$ cat config.mk
export PLATFORM = asap7
export DESIGN_NAME = imem_loader
export DESIGN_NICKNAME = d
export VERILOG_FILES = /design/src/rtl/imem_loader.sv
export SDC_FILE = /design/constraint.sdc
export NUM_CORES = 1
export LEC_CHECK = 0
export ABC_AREA = 0
export BUFFER_PORTS_ARGS = -buffer_cell BUFx2_ASAP7_75t_R
export CORE_MARGIN = 1.2
export CORE_UTILIZATION = 40
export CORNER = BC
export DETAILED_ROUTE_END_ITERATION = 10
export SETUP_SLACK_MARGIN = 30.0
export SLEW_MARGIN = 15
export SYNTH_ARGS = -nofsm -noshare
export SYNTH_HDL_FRONTEND = slang
export SYNTH_SLANG_ARGS = --single-unit
$ cat constraint.sdc
# times in ps, capacitances in fF
create_clock -name clk -period 283 [get_ports clk]
set_input_delay 0 -clock clk [delete_from_list [all_inputs] [get_ports clk]]
set_output_delay 0 -clock clk [all_outputs]
set_load 3 [all_outputs]
$ cat src/rtl/imem_loader.sv
// Boot loader: byte stream -> 32-bit instruction-memory writes, core held in reset until done.
// Optional trailing XOR checksum byte enabled by defining IMEM_LOADER_CHECKSUM_EN.
module imem_loader #(
    parameter int          DEPTH     = 256,
    parameter logic [31:0] BASE_ADDR = 32'h0000_0000
) (
    input  logic        clk,
    input  logic        rst_n,
    input  logic        in_valid,
    output logic        in_ready,
    input  logic [7:0]  in_data,
    output logic        wr_en,
    output logic [31:0] wr_addr,
    output logic [31:0] wr_data,
    output logic        core_rst,
    output logic        done,
    output logic        error
);

    typedef enum logic [2:0] {
        IDLE, LEN0, LEN1, DATA, LAST, CSUM, DONE, ERR
    } state_t;

    localparam logic [16:0] DEPTH_W = 17'(DEPTH);

    state_t      state_q, state_d;
    logic [1:0]  byte_idx_q, byte_idx_d;
    logic [15:0] word_idx_q, word_idx_d;
    logic [15:0] len_q, len_d;
    logic [23:0] buf_q, buf_d;
    logic        in_ready_q, in_ready_d;
    logic        wr_en_q, wr_en_d;
    logic [31:0] wr_addr_q, wr_addr_d;
    logic [31:0] wr_data_q, wr_data_d;
    logic        core_rst_q, core_rst_d;
    logic        done_q, done_d;
    logic        error_q, error_d;
`ifdef IMEM_LOADER_CHECKSUM_EN
    logic [7:0]  csum_q, csum_d;
`endif

    logic        xfer;
    logic [15:0] new_len;

    assign xfer    = in_valid && in_ready_q;
    assign new_len = {in_data, len_q[7:0]};

    always_comb begin
        state_d    = state_q;
        byte_idx_d = byte_idx_q;
        word_idx_d = word_idx_q;
        len_d      = len_q;
        buf_d      = buf_q;
        wr_en_d    = 1'b0;
        wr_addr_d  = wr_addr_q;
        wr_data_d  = wr_data_q;
`ifdef IMEM_LOADER_CHECKSUM_EN
        csum_d     = csum_q;
`endif
        case (state_q)
            IDLE: begin
                state_d = LEN0;
`ifdef IMEM_LOADER_CHECKSUM_EN
                csum_d  = 8'h00;
`endif
            end
            LEN0: if (xfer) begin
                len_d   = {8'h00, in_data};
                state_d = LEN1;
            end
            LEN1: if (xfer) begin
                len_d = new_len;
                if (new_len == 16'd0 || {1'b0, new_len} > DEPTH_W)
                    state_d = ERR;
                else
                    state_d = DATA;
            end
            DATA: if (xfer) begin
                byte_idx_d = byte_idx_q + 2'd1;
                unique case (byte_idx_q)
                    2'd0: buf_d[7:0]   = in_data;
                    2'd1: buf_d[15:8]  = in_data;
                    2'd2: buf_d[23:16] = in_data;
                    2'd3: begin
                        wr_en_d   = 1'b1;
                        wr_data_d = {in_data, buf_q};
                        wr_addr_d = BASE_ADDR + {14'd0, word_idx_q, 2'b00};
                        if (word_idx_q == len_q - 16'd1)
                            state_d = LAST;
                        else
                            word_idx_d = word_idx_q + 16'd1;
                    end
                endcase
            end
`ifdef IMEM_LOADER_CHECKSUM_EN
            LAST: state_d = CSUM;
            CSUM: if (xfer) begin
                state_d = (in_data == csum_q) ? DONE : ERR;
            end
`else
            LAST: state_d = DONE;
`endif
            default: state_d = state_q;
        endcase
`ifdef IMEM_LOADER_CHECKSUM_EN
        // every byte before the checksum byte itself folds into the XOR
        if (xfer && (state_q inside {LEN0, LEN1, DATA}))
            csum_d = csum_q ^ in_data;
`endif
        in_ready_d = state_d inside {LEN0, LEN1, DATA, CSUM};
        done_d     = (state_d == DONE);
        error_d    = (state_d == ERR);
        core_rst_d = (state_d != DONE);
    end

    always_ff @(posedge clk or negedge rst_n) begin
        if (!rst_n) begin
            state_q    <= IDLE;
            byte_idx_q <= 2'd0;
            word_idx_q <= 16'd0;
            len_q      <= 16'd0;
            buf_q      <= 24'd0;
            in_ready_q <= 1'b0;
            wr_en_q    <= 1'b0;
            wr_addr_q  <= BASE_ADDR;
            wr_data_q  <= 32'd0;
            core_rst_q <= 1'b1;
            done_q     <= 1'b0;
            error_q    <= 1'b0;
`ifdef IMEM_LOADER_CHECKSUM_EN
            csum_q     <= 8'h00;
`endif
        end else begin
            state_q    <= state_d;
            byte_idx_q <= byte_idx_d;
            word_idx_q <= word_idx_d;
            len_q      <= len_d;
            buf_q      <= buf_d;
            in_ready_q <= in_ready_d;
            wr_en_q    <= wr_en_d;
            wr_addr_q  <= wr_addr_d;
            wr_data_q  <= wr_data_d;
            core_rst_q <= core_rst_d;
            done_q     <= done_d;
            error_q    <= error_d;
`ifdef IMEM_LOADER_CHECKSUM_EN
            csum_q     <= csum_d;
`endif
        end
    end

    assign in_ready = in_ready_q;
    assign wr_en    = wr_en_q;
    assign wr_addr  = wr_addr_q;
    assign wr_data  = wr_data_q;
    assign core_rst = core_rst_q;
    assign done     = done_q;
    assign error    = error_q;

endmodule

After elaboration in Yosys (flattened, before gate mapping)
Index checks and enable logic that the tools add are counted.
Word-level totals
  bits in registers: 114
  bits of input ports: 11
  output and inout port bits: 69
Operators by class
  add/sub/neg operators: 3
  magnitude comparators: 1
  equality and inequality tests: 17
  mux-type cells: 13
  bitwise logic cells: 2
  reductions and logical operators: 15
Operator list (number)
  2-to-1 mux 16 bit: 2
  case mux 16 bit (2 select lines): 1
  2-to-1 mux 3 bit: 6
  AND reduction 3 bit: 6
  adder 16 x 1 -> 16 bit (second input constant): 1
  equality test 16 bit: 1
  greater-than comparator 16 x 9 -> 1 bit (second input constant): 1
  logical NOT 16 bit: 1
  subtractor 16 x 1 -> 16 bit (second input constant): 1
  case mux 3 bit (5 select lines): 1
  equality test 3 x 2 -> 1 bit (second input constant): 4
  equality test 3 bit (second input constant): 4
  equality test 3 x 1 -> 1 bit (second input constant): 2
  equality test 2 bit (second input constant): 2
  inequality test 2 bit (second input constant): 2
  AND reduction 4 bit: 1
  nonzero test 4 bit: 1
  logical NOT 3 bit: 1
  2-to-1 mux 1 bit: 3
  inequality test 3 bit (second input constant): 1
  adder 2 x 1 -> 2 bit (second input constant): 1
  equality test 2 x 1 -> 1 bit (second input constant): 1
  logical NOT 2 bit: 1
  NOT 1 bit: 2
  other kinds (4): 4

Longest topological paths before layout
Gate-level depths: netlist (run 1).
  depth after elaboration: 8
  gate-level depth with buffers: 10
  mapped depth without buffers: 8

Worst setup path after synthesis (run 1)
No wires, ideal clock.
  path kind: reg2reg
  start: register len_q[4]
  end: register word_idx_q[12]
  setup time: 15.3 ps
  arrival: 257.0 ps
  slack: 10.6 ps
  stages on the path, launching flop included: 11
  path buffers: 2
  path through: DFFASRHQNx1 BUFx6f AND4x2 AND3x1 XNOR2x2 OR5x1 OR5x1 BUFx6f AND3x2 NAND2x1 XOR2x1
On the way
  longest elaborated chain between the ends: 4
RTL lines
  from (decl): line 29  | logic [15:0] len_q, len_d;
  from (signal assigned): line 137  | len_q <= len_d;
  subtractor 16 x 1 -> 16 bit: line 88  | if (word_idx_q == len_q - 16'd1)
  equality test 16 bit: line 88
  NOT 1 bit (no line)
  AND reduction 4 bit (no line)
  to (signal assigned): line 136  | word_idx_q <= word_idx_d;
  to (decl): line 28  | logic [15:0] word_idx_q, word_idx_d;
No other way between the ends.
A chain may end at the register's enable or synchronous reset.

Final worst setup path (run 1)
  start: register len_q[4]
  end: register word_idx_q[2]
Same word-level chain as after synthesis.

==> results of run 1 <==
-- cell usage after synthesis (2+ instances only) --
library cell,n
BUFx6f,2
AOI211x1,5
OA21x2,43
AND4x1,12
NOR3x1,3
AOI21x1,6
OR5x1,7
NOR2x1,34
OR3x1,16
OR2x2,2
XOR2x2,8
BUFx2,37
OAI21x1,2
AND3x1,25
AND2x2,16
AND5x1,4
XNOR2x1,4
AND3x2,3
DFFASRHQNx1,114
AND2x4,2
OA211x2,2
OR4x1,4
NAND2x1,42
INVx1,88
AO21x1,44
AO22x1,9
XNOR2x2,25
-- what timing repair did --
| action | in CTS | in global routing |
|---|---|---|
| hold buffers | 42 | 1 |
| pin swaps | 12 | 16 |
| gates cloned | 0 | 0 |
| endpoints found under the setup margin | 52 | 50 |
| setup buffers | 10 | 10 |
| gates resized for setup | 8 | 7 |
| hold endpoints to repair | 86 | 1 |
-- cell families (layout without fill, tap and decap cells) --
kind of cell           count (synthesis)  in the layout
XOR/XNOR                              38             38
flip-flops                           114            114
AND/OR/NAND/NOR                      173            173
other                                  2            130
AO/OA/AOI/OAI                        113            113
buffers and inverters                130            274
-- sequential cells by signal (all words and copies together), names as in the netlist --
signal and count:
wr_en 1, buf_q 24, core_rst 1, len_q 16, word_idx_q 16, state_q 3, wr_addr 16, done 1
wr_data 32, error 1, byte_idx_q 2, in_ready 1
-- worst max-delay path, delay by kind of cell, from the launching register on --
kind	cells	cell delay, ps
DFF	1	44
and+or+nand+nor	6	174
xor gates and xnor gates	1	20
buffers and inverters	1	20
-- worst max-delay path by stage --
| stage | start | end | slack [ps] | depth (start not counted) |
|---|---|---|---|---|
| 6_report | len_q[4]$_DFFE_PN0P_ | word_idx_q[2]$_DFFE_PN0P_ | 7 | 8 |
| 5_1_grt | len_q[2]$_DFFE_PN0P_ | word_idx_q[2]$_DFFE_PN0P_ | 3 | 9 |
| 3_5_place_dp | len_q[4]$_DFFE_PN0P_ | word_idx_q[4]$_DFFE_PN0P_ | 2 | 8 |
| 4_1_cts | len_q[3]$_DFFE_PN0P_ | word_idx_q[7]$_DFFE_PN0P_ | 13 | 8 |
| 2_1_floorplan | len_q[4]$_DFFE_PN0P_ | word_idx_q[12]$_DFFE_PN0P_ | 13 | 10 |
| 3_3_place_gp | len_q[5]$_DFFE_PN0P_ | word_idx_q[4]$_DFFE_PN0P_ | 7 | 8 |
-- routing by layer --
| layer | GRT usage | vias up |
|---|---|---|
| M3 | 0.159 | 340 |
| M2 | 0.177 | 3343 |
| M7 | 0 | - |
| M5 | 0.0220 | 0 |
| M1 | - | 2219 |
| M6 | 0 | 0 |
| M4 | 0.0210 | 64 |
-- area by class of cell --
type	count	area, um^2	area share
Sequential cell	114	43.2	0.398
Multi-Input combinational cell	324	34.8	0.321
Timing Repair Buffer	154	12.2	0.113
Tie cell	130	5.69	0.0524
Clock buffer	22	4.48	0.0413
Inverter	89	4.18	0.0386
Tap cell	106	3.09	0.0285
Clock inverter	9	0.802	0.00739
-- through the flow --
stage                     setup slack [ps]  power (W)
final                                 6.62    0.00377
after global routing                  3.17    0.00390
after CTS                             12.5    0.00373
after detailed placement              2.37    0.00288
after global placement                7.29    0.00286
after floorplan                       13.4    0.00255
-- power groups by stage --
stage	registers, W	logic, W	clock network [W]
detailed placement	0.00115	0.00173	0
global route	0.00115	0.00198	0.000772
CTS	0.00113	0.00185	0.000750
finish	0.00113	0.00189	0.000743
floorplan	0.00114	0.00141	0
global placement	0.00115	0.00171	0
==> flow_summary.ini, run 1 <==
[run_status]
status = finished clean

[placement]
place.gp.congestion = 0.576
io_buffers = 63
post-place-cells = 854
hpwl_mm = 1.23
place_area_um2 = 97.4

[sta]
finalSetupViolations = 0
finalCriticalPeriod_ps = 276
fmax_mhz = 3620
finalHoldViolations = 0
maxSlewViolCount = 0
rsz0062_at_grt = yes
relSlewSlack = 0.546
worstMarginPinSlew_ps = 145
setup_tns_ps = 0
fin_worst_skew_ps = 3.84
min_period_over_period = 0.977
fin_hold_ws_ps = 2.24

[synth]
ys_async_sr_fraction = 1.00
synthAdderAreaFrac = 0
yosys_warnings = 1
syn_inst = 570
synth_ff_type = DFFASRHQNx1
syn_area_um2 = 84.8
synth_top_area_share = 0.510
synth_area_per_cell_um2 = 0.149
synthTopCellsByArea = DFFASRHQNx1 (51%), OA21x2 (5.2%), XNOR2x2 (4.7%), AO21x1 (4.5%), INVx1 (4.5%)
synth_top_area_cell = DFFASRHQNx1
yosysSeqAreaShare = 0.510
synth-simple-area-share = 0.193
ys_ff_latch = 114
synth_cell_types = 38
synth_xor_xnor_area_share = 0.0727
synth_comb_area_leader = simple AND/OR/NAND/NOR gates
synth_compound_area_frac = 0.140

[critical_path]
end_kind = register
crit_type = register to register
timing.rr.end = word_idx_q[2]$_DFFE_PN0P_
crit_fanout = 8
path_cells = AND4x2 > AND5x2 > NOR2x1 > OR5x1 > OR5x2 > BUFx3 > AND3x1 > XNOR2x2
rrSetupSlack_ps = 7
cp_data_required_time_ps = 329
worst_ep_arrival_time_ps = 322
critPathLaunchType = register
worst_path_max_delay_cell = OR5x2
r2r_start = len_q[4]$_DFFE_PN0P_
slowest_delay_ps = 50
ff2ff_path_depth = 8

[route]
viasPerCell = 6.29
drc = 0
wl_per_cell_um = 1.88
drt-pass1-iter-count = 4
top_layer = M5
routed_wl_mm = 1.79
vias = 5966
drtIter0Drc = 106
routedLengthm2_um = 671
antenna_left = 0
m4RoutedLength_um = 164
wl_m3_um = 890

[finish]
final_util = 0.524
drive_gt1_frac = 0.350
finalNonFillerCells = 948
design_area_um2 = 108
layout_common_cells = DFFASRHQNx1 (114), TIEHIx1 (114), BUFx2 (106)
diodes = 0
fillers = 1107
final_nets = 841
syn2layout_area_growth_pct = 27.9

[global_routing]
grt_pass1_vias = 5469
grt_overflow = 0
grt_pass1_wl_mm = 2.84
grt_max_degree = 61
grt_usage = 0.0777

[pwr]
p_per_area_nw_per_um2 = 34700
netSwitchingFraction = 0.357
leakagePower_nw = 59.1
p_clk_frac = 0.197
worst_ir_drop_vdd_v = 0.00699
p_seq_frac = 0.301
p_int_w = 0.00242
power_switching_w = 0.00134
pwr-share-comb = 0.502

[floorplanning]
die_h_um = 17.0
die_area_um2 = 288
start_util = 0.409
core_area_um2 = 207
io_pins = 80
rows = 53
die-width_um = 17.0

[cts]
insertion_delay_ps = 62
clk_pin_slew_worst_paths_ps = 11
numCtsBuffers = 17
h-tree-depth = 4
clockBufferDepth = 2
cts.sinks = 114
cts_tree = done
clk_root_buffer_cell = BUFx4

[flow_run]
maxCapViolations = 0

[worst_hold_path]
hold_class = input pin to async pin
Power figures use the tool's default switching activity.
==> run 2: changes to the inputs <==
PLACE_DENSITY = 0.67   (was default)
==> flow_summary.ini, run 2 (synthesized netlist as in run 1, its figures left out) <==
[critical_path]
path_common_cell = AND2x4
path_buf_inv = 0
critPathLaunchType = register
path_delay_family = simple AND/OR/NAND/NOR gates
end_kind = register
crit_type = register to register
worst_path_max_delay_cell = OR5x2
timing.rr.end = word_idx_q[4]$_DFFE_PN0P_
slowest_delay_ps = 52
r2r_start = len_q[4]$_DFFE_PN0P_
path_cells = AND4x2 > AND3x4 > XNOR2x2 > OR5x1 > OR5x2 > AND2x4 > AND2x4 > XNOR2x1
cp_data_required_time_ps = 329
ff2ff_path_depth = 8
crit_fanout = 8
worst_ep_arrival_time_ps = 317
rrSetupSlack_ps = 11

[sta]
finalHoldViolations = 0
rsz0062_at_grt = yes
min_period_over_period = 0.960
fmax_mhz = 3680
worstMarginPinSlew_ps = 112
maxSlewViolCount = 0
fin_worst_skew_ps = 3.30
finalCriticalPeriod_ps = 272
finalSetupViolations = 0
postLayoutSetupSlackWorst_ps = 11.3
relSlewSlack = 0.649
setup_tns_ps = 0

[placement]
hpwl_mm = 1.25
pre_cts_slack_ps = 1.45
place.gp.congestion = 0.573
io_buffers = 63

[run_status]
status = finished clean

[floorplanning]
io_pins = 80
rows = 53
die_h_um = 17.0
die_area_um2 = 288
start_util = 0.409
core_area_um2 = 207
die-width_um = 17.0

[cts]
insertion_delay_ps = 61
numCtsBuffers = 17
h-tree-depth = 4
clk_root_buffer_cell = BUFx4
cts_tree = done
cts.sinks = 114
clk_pin_slew_worst_paths_ps = 11
clockBufferDepth = 2

[finish]
fillers = 1011
drive_gt1_frac = 0.348
layout_common_cells = DFFASRHQNx1 (114), TIEHIx1 (114), BUFx2 (109)
diodes = 0
final_nets = 835
syn2layout_area_growth_pct = 27.0
largest_reg_flops = 32

[pwr]
power_switching_w = 0.00134
p_per_area_nw_per_um2 = 34700
leakagePower_nw = 57.8
pwr-share-comb = 0.501
netSwitchingFraction = 0.359
p_total_w = 0.00373
p_seq_frac = 0.304
p_clk_frac = 0.195
p_int_w = 0.00239
worst_ir_drop_vdd_v = 0.00827

[worst_hold_path]
min_path_cells = 5
hold_class = input pin to register
holdPathEnd = buf_q[22]$_DFFE_PN0P_
hold_start = in_data[6]

[route]
drt-pass1-iter-count = 4
wl_per_cell_um = 1.89
drc = 0
routed_wl_mm = 1.78
vias = 6005
viasPerCell = 6.37
antenna_left = 0
drtIter0Drc = 147

[global_routing]
grt_max_degree = 58
grt_overflow = 0
grt_pass1_wl_mm = 2.84
grt_usage = 0.0779
grt_pass1_vias = 5580

[flow_run]
maxCapViolations = 0
run 2: cell count changes in the layout (fill, tap and decap cells not counted), moves of 2 or more:
cell,previous run,this run
BUFx2,106,109
BUFx8,1,3
AND3x2,3,5
BUFx3,45,35
INVx3,3,6
BUFx12,4,2
run 2: routing by layer:
metal  routed length, um  GRT usage  up-vias  part of all wire
M1                     -          -     2210                 -
M5                    57     0.0233        0             0.032
M3                   916      0.161      368              0.51
M4                   197     0.0227       66              0.11
M7                     0          0        -                 0
M6                     0          0        0                 0
M2                   610      0.173     3361              0.34
run 2: worst max-delay path by stage:
stage / slack [ps] / endpoint / start / depth (start not counted)
final: 11 / word_idx_q[4]$_DFFE_PN0P_ / len_q[4]$_DFFE_PN0P_ / 8
after global routing: 6 / word_idx_q[4]$_DFFE_PN0P_ / len_q[4]$_DFFE_PN0P_ / 8
after CTS: 14 / word_idx_q[4]$_DFFE_PN0P_ / len_q[4]$_DFFE_PN0P_ / 8
after detailed placement: 1 / word_idx_q[4]$_DFFE_PN0P_ / len_q[4]$_DFFE_PN0P_ / 8
after global placement: 8 / word_idx_q[4]$_DFFE_PN0P_ / len_q[5]$_DFFE_PN0P_ / 8
after floorplan: 13 / word_idx_q[12]$_DFFE_PN0P_ / len_q[4]$_DFFE_PN0P_ / 10
run 2: final cells by class:
type	count	area (um^2)	share of cell area
Multi-Input combinational cell	324	34.9	0.324
Inverter	89	3.94	0.0366
Tie cell	130	5.69	0.0528
Sequential cell	114	43.2	0.401
Tap cell	106	3.09	0.0287
Clock inverter	10	0.860	0.00799
Clock buffer	22	4.36	0.0405
Timing Repair Buffer	148	11.7	0.108
run 2: power groups by stage:
stage	clock, W	combinational, W	sequential (W)
finish	0.000726	0.00187	0.00114
global route	0.000755	0.00194	0.00115
CTS	0.000732	0.00185	0.00114
detailed placement	0	0.00172	0.00115
global placement	0	0.00170	0.00115
floorplan	0	0.00141	0.00114
run 2: worst reg2reg max path: stages, from the launching register on:
cell and delay, ps:
DFFASRHQNx1 43, AND4x2 38, AND3x4 25, XNOR2x2 26, OR5x1 25, OR5x2 52
AND2x4 25, AND2x4 16, XNOR2x1 8
run 2: timing repair:
action | 4_1_cts | 5_1_grt
hold buffers | 45 | 1
gates cloned | 0 | 0
endpoints found under the hold margin | 83 | 1
resized for setup | 9 | 4
setup buffers | 9 | 3
pin swaps | 17 | 5
setup endpoints to repair | 40 | 41
run 2: stage by stage:
step	cell area (um^2)	util	hold slack [ps]	cells
floorplan	90.4	-	-25.8	698
global placement	97.4	0.470	20.7	853
detailed placement	97.4	0.470	21.1	853
CTS	107	0.518	0.453	939
global route	108	0.520	0.966	943
finish	108	0.520	2.79	943
==> run 3: changes to the inputs <==
CTS_BUF_LIST = BUFx8_ASAP7_75t_R   (was default)
CTS_CLUSTER_DIAMETER = 8   (was default)
SKIP_CTS_REPAIR_TIMING = 1   (was default)
==> flow_summary.ini, run 3 (synthesized netlist as in run 1, its figures left out) <==
[floorplanning]
rows = 53
core_area_um2 = 207
start_util = 0.409
die-width_um = 17.0
io_pins = 80
die_area_um2 = 288
die_h_um = 17.0

[global_routing]
grt_pass1_wl_mm = 2.70
grt_overflow = 0
grt_max_degree = 58
grt_pass1_vias = 5323
grt_usage = 0.0736

[sta]
rsz0062_at_grt = yes
min_period_over_period = 0.971
finalSetupViolations = 0
fmax_mhz = 3640
maxSlewViolCount = 0
finalHoldViolations = 0
worstMarginPinSlew_ps = 112
finalCriticalPeriod_ps = 275
fin_worst_skew_ps = 4.99
fin_hold_ws_ps = 0.636
relSlewSlack = 0.652

[pwr]
leakagePower_nw = 55.3
pwr-share-comb = 0.511
netSwitchingFraction = 0.369
worst_ir_drop_vdd_v = 0.00856
p_per_area_nw_per_um2 = 33900
p_seq_frac = 0.319
p_int_w = 0.00225
p_total_w = 0.00357
p_clk_frac = 0.170
power_switching_w = 0.00132

[finish]
largest_reg_flops = 32
final_util = 0.508
design_area_um2 = 105
layout_common_cells = DFFASRHQNx1 (114), TIEHIx1 (114), BUFx2 (91)
diodes = 0
fillers = 1019
multi_input_area_um2 = 34.8
drive_gt1_frac = 0.330
finalNonFillerCells = 921
register_area_um2 = 43.2
syn2layout_area_growth_pct = 24.0
final_nets = 813

[run_status]
status = finished clean

[critical_path]
cp_data_required_time_ps = 315
end_kind = register
crit_type = register to register
ff2ff_path_depth = 9
worst_ep_arrival_time_ps = 307
crit_fanout = 8
critPathLaunchType = register

[route]
wl_m3_um = 891
drtIter0Drc = 160
wl_per_cell_um = 1.95
drc = 0
drt-pass1-iter-count = 4
vias = 5951
routed_wl_mm = 1.79
m4RoutedLength_um = 203
viasPerCell = 6.46
routedLengthm2_um = 643
antenna_left = 0

[cts]
clk_root_buffer_cell = BUFx8
insertion_delay_ps = 49
cts_tree = done
cts.sinks = 114
h-tree-depth = 4
clk_pin_slew_worst_paths_ps = 12
clockBufferDepth = 2
numCtsBuffers = 17

[placement]
place_area_um2 = 97.4
hpwl_mm = 1.25
io_buffers = 63
post-place-cells = 853
place.gp.congestion = 0.573

[worst_hold_path]
min_path_cells = 4
hold_class = input pin to register

[flow_run]
maxCapViolations = 0
## run 3: cell count changes in the layout (fill, tap and decap cells not counted), moves of 2 or more
cell    before  now
BUFx2      109   91
BUFx8        3   20
BUFx10      16    1
BUFx3       35   32
BUFx12       2    0
INVx2        1    3
## run 3: worst paths after layout
kind	slack (ps)	start	end
setup / recovery	8	len_q[2]$_DFFE_PN0P_	word_idx_q[4]$_DFFE_PN0P_
hold / removal	0.6	in_data[2]	buf_q[18]$_DFFE_PN0P_
setup reg to reg	8	len_q[2]$_DFFE_PN0P_	word_idx_q[4]$_DFFE_PN0P_
hold reg to reg	47	word_idx_q[4]$_DFFE_PN0P_	word_idx_q[4]$_DFFE_PN0P_
max in group asynchronous	234	rst_n	error$_DFF_PN0_
min in group asynchronous	3	rst_n	core_rst$_DFF_PN1_
## run 3: power groups by stage
stage / registers, W / clock network, W / logic [W]
after floorplan: 0.00114 / 0 / 0.00141
after global placement: 0.00115 / 0 / 0.00170
after detailed placement: 0.00115 / 0 / 0.00172
after CTS: 0.00114 / 0.000611 / 0.00173
after global routing: 0.00116 / 0.000633 / 0.00190
final: 0.00114 / 0.000607 / 0.00182
## run 3: layer usage
| metal | vias to the layer above | part of all wire | GRT usage |
|---|---|---|---|
| M2 | 3337 | 0.36 | 0.164 |
| M3 | 373 | 0.50 | 0.151 |
| M7 | - | 0 | 0 |
| M5 | 0 | 0.030 | 0.0222 |
| M1 | 2167 | - | - |
| M4 | 74 | 0.11 | 0.0229 |
| M6 | 0 | 0 | 0 |
## run 3: worst max-delay path: stages, from the launching register on
cell and delay, ps:
DFFASRHQNx1 43, BUFx3 19, AND4x1 25, AND5x1 35, OAI21x1 12, AO22x1 20, OR5x2 53, AND2x4 23
AND2x4 16, XNOR2x1 8
## run 3: layout make-up
type / count / share of cell area
timing repair buffer: 126 / 0.0944
clock buffer: 20 / 0.0333
tie: 130 / 0.0541
sequential: 114 / 0.411
inverter: 89 / 0.0374
multi-input combinational: 324 / 0.331
clock inverter: 12 / 0.00929
tap: 106 / 0.0294
## run 3: metrics by stage
stage,setup TNS [ps],worst slack (ps)
5_1_grt,0,4.34
2_1_floorplan,0,13.4
6_report,0,8.16
4_1_cts,-0.507,-0.507
3_5_place_dp,0,1.45
3_3_place_gp,0,7.89
